### src/rtl/hex_display_arbiter.sv
// rtl/hex_display_arbiter.sv - shares the 6-digit hex display between the CPU word and a timed overlay.
// Optional overlay blink is enabled by defining HEX_ARB_BLINK_EN.
module hex_display_arbiter #(
  parameter int HOLD_CYCLES  = 50_000_000,
  parameter int GUARD_CYCLES = 25_000_000,
  parameter int BLINK_CYCLES = 12_500_000
) (
  input  logic        clk_50,
  input  logic        reset,
  input  logic [23:0] cpu_data,
  input  logic        cpu_valid,
  input  logic        ovr_req,
  input  logic [23:0] ovr_data,
  output logic        ovr_ack,
  input  logic [5:0]  blank_mask,
  output logic [23:0] disp_data,
  output logic [5:0]  disp_blank,
  output logic        owner,
  output logic        busy
);

  localparam int MAX_HG = (HOLD_CYCLES > GUARD_CYCLES) ? HOLD_CYCLES : GUARD_CYCLES;
  localparam int MAX_C  = (MAX_HG > BLINK_CYCLES) ? MAX_HG : BLINK_CYCLES;
  localparam int TW     = (MAX_C > 1) ? $clog2(MAX_C) : 1;

  localparam logic [TW-1:0] HOLD_LOAD  = TW'(HOLD_CYCLES - 1);
  localparam logic [TW-1:0] GUARD_LOAD = TW'(GUARD_CYCLES - 1);

  typedef enum logic [1:0] {
    S_CPU   = 2'd0,
    S_OVR   = 2'd1,
    S_GUARD = 2'd2
  } state_t;

  state_t        r_state;
  logic [23:0]   r_cpu_latch;
  logic [TW-1:0] r_timer;

`ifdef HEX_ARB_BLINK_EN
  localparam logic [TW-1:0] BLINK_LOAD = TW'(BLINK_CYCLES - 1);
  logic          r_phase;
  logic [TW-1:0] r_blink_cnt;
`endif

  always_ff @(posedge clk_50) begin
    if (reset) begin
      r_state     <= S_CPU;
      r_cpu_latch <= 24'h0;
      r_timer     <= '0;
      disp_data   <= 24'h0;
      disp_blank  <= 6'h0;
      owner       <= 1'b0;
      ovr_ack     <= 1'b0;
      busy        <= 1'b0;
`ifdef HEX_ARB_BLINK_EN
      r_phase     <= 1'b0;
      r_blink_cnt <= '0;
`endif
    end else begin
      if (cpu_valid)
        r_cpu_latch <= cpu_data;
      ovr_ack    <= 1'b0;
      disp_blank <= blank_mask;

      case (r_state)
        S_CPU: begin
          disp_data <= r_cpu_latch;
          owner     <= 1'b0;
          busy      <= 1'b0;
          if (ovr_req) begin
            r_state   <= S_OVR;
            disp_data <= ovr_data;
            ovr_ack   <= 1'b1;
            owner     <= 1'b1;
            busy      <= 1'b1;
            r_timer   <= HOLD_LOAD;
`ifdef HEX_ARB_BLINK_EN
            r_phase     <= 1'b0;
            r_blink_cnt <= BLINK_LOAD;
`endif
          end
        end

        // disp_data already holds the overlay word captured at grant
        S_OVR: begin
          if (r_timer == '0) begin
            r_state   <= S_GUARD;
            disp_data <= r_cpu_latch;
            owner     <= 1'b0;
            r_timer   <= GUARD_LOAD;
`ifdef HEX_ARB_BLINK_EN
            r_phase   <= 1'b0;
`endif
          end else begin
            r_timer <= r_timer - 1'b1;
`ifdef HEX_ARB_BLINK_EN
            // Blank follows the phase that will be in effect for the coming cycle
            if (r_blink_cnt == '0) begin
              r_phase     <= ~r_phase;
              r_blink_cnt <= BLINK_LOAD;
              if (!r_phase)
                disp_blank <= 6'h3F;
            end else begin
              r_blink_cnt <= r_blink_cnt - 1'b1;
              if (r_phase)
                disp_blank <= 6'h3F;
            end
`endif
          end
        end

        S_GUARD: begin
          disp_data <= r_cpu_latch;
          owner     <= 1'b0;
          if (r_timer == '0) begin
            r_state <= S_CPU;
            busy    <= 1'b0;
          end else begin
            r_timer <= r_timer - 1'b1;
          end
        end

        default: begin
          r_state <= S_CPU;
          busy    <= 1'b0;
          owner   <= 1'b0;
        end
      endcase
    end
  end

endmodule

### config.mk
export PLATFORM = asap7
export DESIGN_NAME = hex_display_arbiter
export DESIGN_NICKNAME = d
export VERILOG_FILES = /design/src/rtl/hex_display_arbiter.sv
export SDC_FILE = /design/constraint.sdc
export NUM_CORES = 1
export LEC_CHECK = 0
export ABC_AREA = 0
export BUFFER_PORTS_ARGS = -buffer_cell BUFx2_ASAP7_75t_R
export CELL_PAD_IN_SITES_DETAIL_PLACEMENT = 0
export CELL_PAD_IN_SITES_GLOBAL_PLACEMENT = 1
export CORE_ASPECT_RATIO = 1.4
export CORE_MARGIN = 1
export CORE_UTILIZATION = 31
export CORNER = BC
export DETAILED_ROUTE_END_ITERATION = 10
export PLACE_DENSITY_LB_ADDON = 0.1
export SLEW_MARGIN = 10
export SYNTH_ARGS = -nofsm -noshare
export SYNTH_HDL_FRONTEND = slang
export SYNTH_SLANG_ARGS = --single-unit
### constraint.sdc
# times in ps, capacitances in fF
create_clock -name clk_50 -period 220 [get_ports clk_50]
set_clock_uncertainty 10 [all_clocks]
set_input_delay 11 -clock clk_50 [delete_from_list [all_inputs] [get_ports clk_50]]
set_output_delay 11 -clock clk_50 [all_outputs]
set_load 1 [all_outputs]
==> metrics.txt, run 1 <==
status=complete, but fails checks; failing checks=negative hold slack, negative setup slack; Max-slew headroom=roughly 77%; post-synthesis cell type count=37; CTS Buf Count=9; Synth Register Bits=85; WHS=-0.0877 ps; XOR/XNOR share of the synthesized area=less than 1%; clock power share=28.8%; final worst path period share=100%; Vias=5,429; clk sink count=85; CP dominant cell by count=BUFx3; IO Port Bufs=90; Final nets=818; Root Driver=BUFx4; sw power=0.497 mW; DR iter-0 viols=87; Max FO, Critical Path=6; Mapped Avg Cell Area=0.131 µm²; Final Power=1.64 mW; row count=62; CP Class=reg2reg; GRT M2 Usage=14.7%; setup_tns=-0.518 ps; Slew @ Worst Pin=approximately 72 ps; Post-Synthesis Cell Area=63.7 µm²; Mapped Cells=between 400 and 500; Final Slew Violations=0; Clk Latency, worst-skew pair=50 ps; die area=268 µm²; Non-Filler Instances=889; vias in the first global route=5,208; GR Layer Usage M4=under 10%; routability cong.=0.553; Core Util, Final=44.5%; Crit. End Element=flop; PD cells=18,300 mW/mm²; Pleak=roughly 54 nW; M3 Track Usage GR=15.3%; largest family of logic cells by synthesized area=compound AO/OA/AOI/OAI gates; PnR worst setup slack=-0.518 ps; Cells after DPL=approximately 720; IO Pins=91; cell family with most CP delay=simple AND/OR/NAND/NOR gates; M2 WL=about 600 µm; area post-placement=between 70 and 80 µm²; critical path startpoint category=flop; final wirelength=between 1500 and 2000 µm; M4 WL=85 µm; H-tree levels=3; Starting Density=31.6%; fin crit period=221 ps; largest net degree at the start of global routing=49; Max Cap Viol=0; Post-Place Setup Slack=-9.17 ps; Worst EP arrival=247 ps; Core Area=202 µm²; Power Internal=between 1 and 1.5 mW; Compound-Gate Fraction of Synth Area=27.7%; Pre-antenna DRT Iters=4; final setup fails=1; Syn Nets=544; Worst path max stage delay=about 46 ps; simple-gate share of the synthesized area=23.7%; Crit path buffers/inverters=2; RSZ-0062 raised after global routing=yes; global route total overflow=0; hpwl dp=approximately 1100 µm; VDD IR max=5620 µV; CP Cell Sequence=AND5x2, AND4x1, BUFx3, AOI21x1, BUFx3, OA211x2, OAI22x1; drt wl/cell=between 1.5 and 2 µm; fraction of layout cells with a size suffix above 1=54.9%; clock tree buffer depth=2; Routed Antenna Nets=0; Slowest-stage cell, CP=DFFHQNx2; Area Overhead vs Synth=40.8%; TritonCTS clock tree=built; gr busiest metal=M3; GRT Total Usage=under 10%; Die W=around 14 µm; WL M3=between 700 and 800 µm; Clock transition at path regs=about 21 ps; FILL cells=1,080; Comb pwr share=29.5%; final hold vios=1; via-per-instance ratio=6.11; Remaining DRCs=0; final instance area=89.7 µm²; Worst Hold Class=in2reg; Reg power frac=41.7%; f_max=4530 MHz; ant diodes=0; yosys warns=1; Adder-Cell Fraction of Synth Area=0%; Seq/Total Area, Yosys=between 30% and 40%; die extent in y=between 15 and 20 µm; Switching Share=30.3%; first-pass GRT wire length=around 2500 µm; WP data required=247 ps
==> metal layers <==
layer / share of wire [%] / vias to the layer above
M7: 0 / -
M6: 0 / 0
M5: 4.5 / 0
M4: 5.5 / 63
M3: 51 / 213
M2: 39 / 2897
M1: - / 2256
==> cells in the mapped netlist <==
cell / n / share of area, %
DFFHQNx1: 85 / 39
INVx1: 58 / 4.0
NAND2x1: 58 / 8.0
OA211x2: 52 / 9.5
NOR2x1: 30 / 4.1
AO21x1: 29 / 4.0
BUFx2: 26 / 3.0
AND3x1: 21 / 2.9
AND2x2: 16 / 2.2
AOI211x1: 12 / 3.3
AND4x1: 11 / 1.8
AO32x1: 10 / 1.8
AND4x2: 7 / 1.3
AOI21x1: 7 / 1.3
AOI221x1: 6 / 1.9
BUFx3: 6 / 0.82
BUFx6f: 6 / 1.4
OA21x2: 5 / 0.80
OAI22x1: 5 / 1.1
OR2x2: 5 / 0.69
AND5x1: 4 / 0.73
AO21x2: 3 / 0.48
AO221x1: 3 / 0.69
NAND3x1: 3 / 0.76
AO221x2: 2 / 0.50
AO22x1: 2 / 0.41
AO33x2: 2 / 0.46
OA31x2: 2 / 0.69
OAI21x1: 2 / 0.37
AND2x6: 1 / 0.27
AND3x4: 1 / 0.32
AND5x2: 1 / 0.46
AO211x2: 1 / 0.37
BUFx5: 1 / 0.18
OR3x1: 1 / 0.14
OR4x1: 1 / 0.16
XNOR2x2: 1 / 0.25
==> final timing paths <==
check | startpoint | to | slack (ps) | cells past startpoint
setup / recovery | r_timer[6]$_SDFFE_PP0P_ | r_timer[12]$_SDFFE_PP0P_ | -0.5 | 7
hold / removal | reset | r_timer[14]$_SDFFE_PP0P_ | -0.09 | 5
setup reg to reg | r_timer[6]$_SDFFE_PP0P_ | r_timer[12]$_SDFFE_PP0P_ | -0.5 | 7
hold reg to reg | r_timer[22]$_SDFFE_PP0P_ | r_timer[22]$_SDFFE_PP0P_ | 32 | 1
==> power groups by stage <==
stage | clock network, mW | logic [mW] | registers, mW
floorplan | 0 | 0.294 | 0.711
finish | 0.474 | 0.485 | 0.685
CTS | 0.480 | 0.483 | 0.685
detailed placement | 0 | 0.417 | 0.708
global placement | 0 | 0.415 | 0.708
global route | 0.496 | 0.506 | 0.689
==> kinds of logic (layout without fill, tap and decap cells) <==
kind of cell,count (synthesis),in the layout
and+or+nand+nor,160,160
AOI/OAI and AO/OA,143,143
buffers and inverters,97,376
DFF,85,85
xor gates and xnor gates,1,1
==> state kept, by name, indices dropped and copies added, names as in the netlist <==
signal,flops
busy,1
disp_blank,6
disp_data,24
ovr_ack,1
owner,1
r_cpu_latch,24
r_state,2
r_timer,26
==> worst min-delay path: cells and delay by family <==
kind | cells | cell delay (ps)
AOI/OAI and AO/OA | 1 | 10
buffers and inverters | 4 | 51
==> cell usage in the layout (no fill, tap or decap), types with 12 or more instances in the layout <==
master    instances
DFFHQNx1         84
INVx1            58
AND2x2           16
NOR2x1           30
AND3x1           20
AO21x1           29
OA211x2          52
NAND2x1          58
AOI211x1         12
BUFx2           240
BUFx3            57
==> final cells by class <==
cell class	instances	area, µm²	share of cell area, %
multi-input combinational	304	33.0	36.8
clock buffer	12	1.87	2.08
tap	124	3.62	4.03
clock inverter	4	0.612	0.683
inverter	58	2.54	2.83
timing repair buffer	302	23.3	26.0
sequential	85	24.8	27.6
==> repair_timing <==
item / 4_1_cts / 5_1_grt
gates resized for setup: 2 / 2
hold endpoints to repair: 78 / 0
setup buffers: 8 / 1
pin swaps: 2 / 5
endpoints found under the setup margin: 18 / 8
hold buffers: 149 / 0
No activity file was read; power rests on OpenSTA's default activity.
==> inputs of run 2 (changes only) <==
==> constraint.sdc (replaced) <==
# times in ps, capacitances in fF
create_clock -name clk_50 -period 220 [get_ports clk_50]
set_clock_uncertainty 10 [all_clocks]
set_input_delay 33 -clock clk_50 [delete_from_list [all_inputs] [get_ports clk_50]]
set_output_delay 33 -clock clk_50 [all_outputs]
set_load 1 [all_outputs]
==> metrics.txt, run 2 (synthesized netlist as in run 1, its figures left out) <==
drt wl/cell=about 1.9 µm; Non-Filler Instances=782; IO Port Bufs=90; status=complete, no violations; ant diodes=0; Slew @ Worst Pin=69.3 ps; first-pass GRT wire length=around 2300 µm; fin crit period=around 220 ps; clock tree buffer depth=2; RSZ-0062 raised after global routing=yes; Pleak=48.4 nW; Routed Antenna Nets=0; Biggest register=r_timer; M2 WL=572 µm; leading cell type in the layout, fill and taps excluded=BUFx2; Worst EP arrival=244 ps; Root Driver=BUFx4; Top Registers=r_timer: 26 flops, disp_data: 24 flops, r_cpu_latch: 24 flops; clk sink count=85; PD cells=18,400 mW/mm²; Final nets=between 700 and 800; CP Class=reg2reg; VDD IR max=roughly 4000 µV; fraction of layout cells with a size suffix above 1=47.6%; WL M3=750 µm; DR iter-0 viols=70; Crit path buffers/inverters=1; M4 WL=88 µm; Max FO, Critical Path=9; Starting Density=between 30% and 40%; Final Slew Violations=0; Vias=4,987; final setup fails=0; Max Cap Viol=0; Remaining DRCs=0; Post-Place Setup Slack=-7.06 ps; hpwl dp=approximately 1100 µm; most frequent cells in the layout=BUFx2 (139), DFFHQNx1 (84), INVx1 (58), NAND2x1 (57), OA211x2 (52); register-to-register setup slack=4 ps; die extent in y=between 15 and 20 µm; IO Pins=91; final worst path period share=a little over nine tenths; routability cong.=0.550; Crit. End Element=flop; Area Overhead vs Synth=28.1%; Max-slew headroom=78.3%; TritonCTS clock tree=built; largest net degree at the start of global routing=49; final instance area=81.6 µm²; final hold vios=0; Worst Hold Class=in2reg; WHS=0.637 ps; area post-placement=75.5 µm²; cell family with most CP delay=simple AND/OR/NAND/NOR gates; Core Area=about 200 µm²; CP Cell Sequence=AND5x2, BUFx6f, NAND3x1, OR4x2, AO32x1, AOI211x1; die area=268 µm²; final wirelength=1500 µm; Final Power=between 1.5 and 2 mW; Worst path max stage delay=around 46 ps; Slowest-stage cell, CP=DFFHQNx2; H-tree levels=3; critical path startpoint category=flop; Clk Latency, worst-skew pair=between 50 and 60 ps; PnR worst setup slack=3.61 ps; Cells after DPL=slightly above 700; Die W=14.1 µm; max reg flops=26; row count=62; f_max=roughly 4600 MHz; CTS Buf Count=9; WP data required=248 ps; Clock transition at path regs=22 ps; GRT Total Usage=6.84%; vias in the first global route=4,823; via-per-instance ratio=about 6.4; Pre-antenna DRT Iters=3; global route total overflow=0
==> run 2: per-stage QoR <==
stage | utilization (%) | TNS [ps]
CTS | 39.9 | 0
finish | 40.5 | 0
detailed placement | 37.4 | -49.9
global placement | 37.4 | -39.4
floorplan | - | -48.5
global route | 40.5 | -0.700
==> run 2: metal layers <==
layer  GRT usage, %  vias up  share of wire (%)
M7                0        -                  0
M6                0        0                  0
M5             3.10        0                5.8
M4             1.76       74                5.9
M3             14.2      242                 50
M2             14.2     2627                 38
M1                -     2044                  -
==> run 2: area by class of cell <==
class / count / area [µm²]
multi-input cells: 305 / 33.2
clock inverters: 6 / 1.09
inverters: 58 / 2.54
fillers: 1073 / 120
repair buffers: 194 / 15.4
well taps: 124 / 3.62
flip-flops and latches: 85 / 24.8
clock buffers: 10 / 0.991
==> run 2: final timing paths <==
check / start / to / depth (start not counted)
worst min register to register: r_timer[22]$_SDFFE_PP0P_ / r_timer[22]$_SDFFE_PP0P_ / 1
worst min-delay path: reset / r_state[0]$_SDFFE_PP0P_ / 3
worst max-delay path: r_timer[6]$_SDFFE_PP0P_ / r_timer[14]$_SDFFE_PP0P_ / 6
worst max register to register: r_timer[6]$_SDFFE_PP0P_ / r_timer[14]$_SDFFE_PP0P_ / 6
==> run 2: report_power, final <==
part | switching [mW] | total (mW) | internal (mW)
registers | 0.0378 | 0.685 | 0.647
logic | 0.215 | 0.444 | 0.229
clock network | 0.246 | 0.376 | 0.130
==> run 2: worst min-delay path, delay by kind of cell <==
kind	cells	cell delay [ps]
buffers and inverters	1	14
AOI/OAI and AO/OA	2	26
==> run 2: repair_timing <==
action / 4_1_cts / 5_1_grt
endpoints found under the hold margin: 31 / 11
pin swaps: 1 / 3
gates resized for setup: 2 / 3
gates cloned: 1 / 0
setup buffers: 1 / 1
endpoints found under the setup margin: 14 / 10
hold buffers: 37 / 11
==> inputs of run 3 (changes only) <==
==> constraint.sdc (replaced) <==
# times in ps, capacitances in fF
create_clock -name clk_50 -period 220 [get_ports clk_50]
set_clock_uncertainty 10 [all_clocks]
set_input_delay 22 -clock clk_50 [delete_from_list [all_inputs] [get_ports clk_50]]
set_output_delay 22 -clock clk_50 [all_outputs]
set_load 1 [all_outputs]
==> metrics.txt, run 3 (synthesized netlist as in run 1, its figures left out) <==
Pre-antenna DRT Iters=4; clock tree buffer depth=2; Biggest register=r_timer; PD cells=19,300 mW/mm²; Worst Hold Class=in2reg; hpwl dp=between 1000 and 1500 µm; Top Registers=r_timer: 26 flops, disp_data: 24 flops, r_cpu_latch: 24 flops; row count=62; GRT Total Usage=under 10%; Final nets=756; RSZ-0062 raised after global routing=yes; fraction of layout cells with a size suffix above 1=between 50% and 60%; CTS Buf Count=9; via-per-instance ratio=roughly 6.2; f_max=4690 MHz; final setup fails=0; Non-Filler Instances=around 830; max reg flops=26; clk sink count=85; Area Overhead vs Synth=34.0%; Cells after DPL=714; IO Port Bufs=90; Vias=5,117; Root Driver=BUFx4; Final Slew Violations=0; TritonCTS clock tree=built; Core Area=202 µm²; Crit. End Element=flop; Max Cap Viol=0; Die W=14.1 µm; H-tree levels=3; routability cong.=0.554; M2 WL=580 µm; FILL cells=1,089; CP Class=reg2reg; top layer in use=M5; final worst path period share=96.8%; first-pass GRT wire length=2420 µm; ant diodes=0; IO Pins=between 90 and 100; largest net degree at the start of global routing=49; die area=268 µm²; critical path startpoint category=flop; Max FO, Critical Path=7; fin crit period=213 ps; status=complete, no violations; VDD IR max=5740 µV; vias in the first global route=5,067; WL M3=766 µm; setup_tns=0 ps; Slew @ Worst Pin=around 70 ps; final wirelength=1510 µm; Worst EP arrival=around 240 ps; Routed Antenna Nets=0; die extent in y=19.0 µm; Max-slew headroom=78.3%; Pleak=approximately 51 nW; most frequent cells in the layout=BUFx2 (184), DFFHQNx1 (84), INVx1 (58), NAND2x1 (57), OA211x2 (52); Clock transition at path regs=22 ps; drt wl/cell=1.82 µm; final hold vios=0; global route total overflow=0; Remaining DRCs=0; leading cell type in the layout, fill and taps excluded=BUFx2; M4 WL=88 µm; Clk Latency, worst-skew pair=50 ps; DR iter-0 viols=118; WP data required=approximately 250 ps; Starting Density=31.6%
## run 3: changes by cell type in the layout (fill, tap and decap cells not counted)
cell          delta
INVx5            -2
BUFx12           +1
BUFx6f           -1
AND3x2           -1
AND3x1           +1
BUFx3            +1
BUFx24           +2
CKINVDCx6p67     -1
BUFx2           +45
## run 3: routing by layer
metal / global-route usage (%) / vias to the layer above
M1: - / 2134
M2: 14.5 / 2707
M3: 14.8 / 211
M4: 1.65 / 65
M5: 2.88 / 0
M6: 0 / 0
M7: 0 / -
## run 3: critical path, cell delays in order, from the launching register on
cell and delay [ps]:
DFFHQNx1 43, AND3x1 35, AND4x1 30, BUFx3 20, AOI21x1 17, BUFx3 20
AND4x2 15, AOI211x1 9
## run 3: layout make-up
cell class | count | area, µm² | area share, %
Tap cell | 124 | 3.62 | 4.24
Clock inverter | 3 | 0.539 | 0.632
Multi-Input combinational cell | 305 | 33.1 | 38.8
Timing Repair Buffer | 239 | 18.6 | 21.8
Sequential cell | 85 | 24.8 | 29.1
Inverter | 58 | 2.54 | 2.97
Clock buffer | 13 | 2.10 | 2.46
## run 3: timing repair
item	4_1_cts	5_1_grt
gates resized for setup	2	1
gates cloned	1	0
hold buffers	93	0
endpoints found under the hold margin	74	0
setup buffers	1	2
pin swaps	1	3
setup endpoints to repair	16	12
## run 3: where the power goes
part | internal, mW | leakage [nW] | total [mW] | switching, mW
clock network | 0.267 | 2.14 | 0.500 | 0.233
logic | 0.240 | 35.4 | 0.459 | 0.219
registers | 0.647 | 13.7 | 0.685 | 0.0375
total | 1.15 | 51.2 | 1.64 | 0.489
## run 3: worst paths after layout
path	end	cells after the start	slack, ps	from
worst max-delay path	r_timer[4]$_SDFFE_PP0P_	7	7	r_timer[0]$_SDFFE_PP0P_
worst min-delay path	r_timer[14]$_SDFFE_PP0P_	4	3	reset
worst min register to register	r_timer[22]$_SDFFE_PP0P_	1	32	r_timer[22]$_SDFFE_PP0P_
worst max register to register	r_timer[4]$_SDFFE_PP0P_	7	7	r_timer[0]$_SDFFE_PP0P_
## run 3: through the flow
step | power [mW] | setup slack (ps) | hold WS (ps) | cell area [µm²] | util (%)
floorplan | 1.01 | -5.81 | 14.2 | 63.7 | -
global placement | 1.12 | -6.65 | 25.8 | 75.4 | 37.4
detailed placement | 1.13 | -8.00 | 25.8 | 75.4 | 37.4
CTS | 1.65 | 2.93 | 1.76 | 85.1 | 42.2
global route | 1.69 | -1.20 | 0.609 | 85.3 | 42.3
finish | 1.64 | 6.99 | 2.57 | 85.3 | 42.3
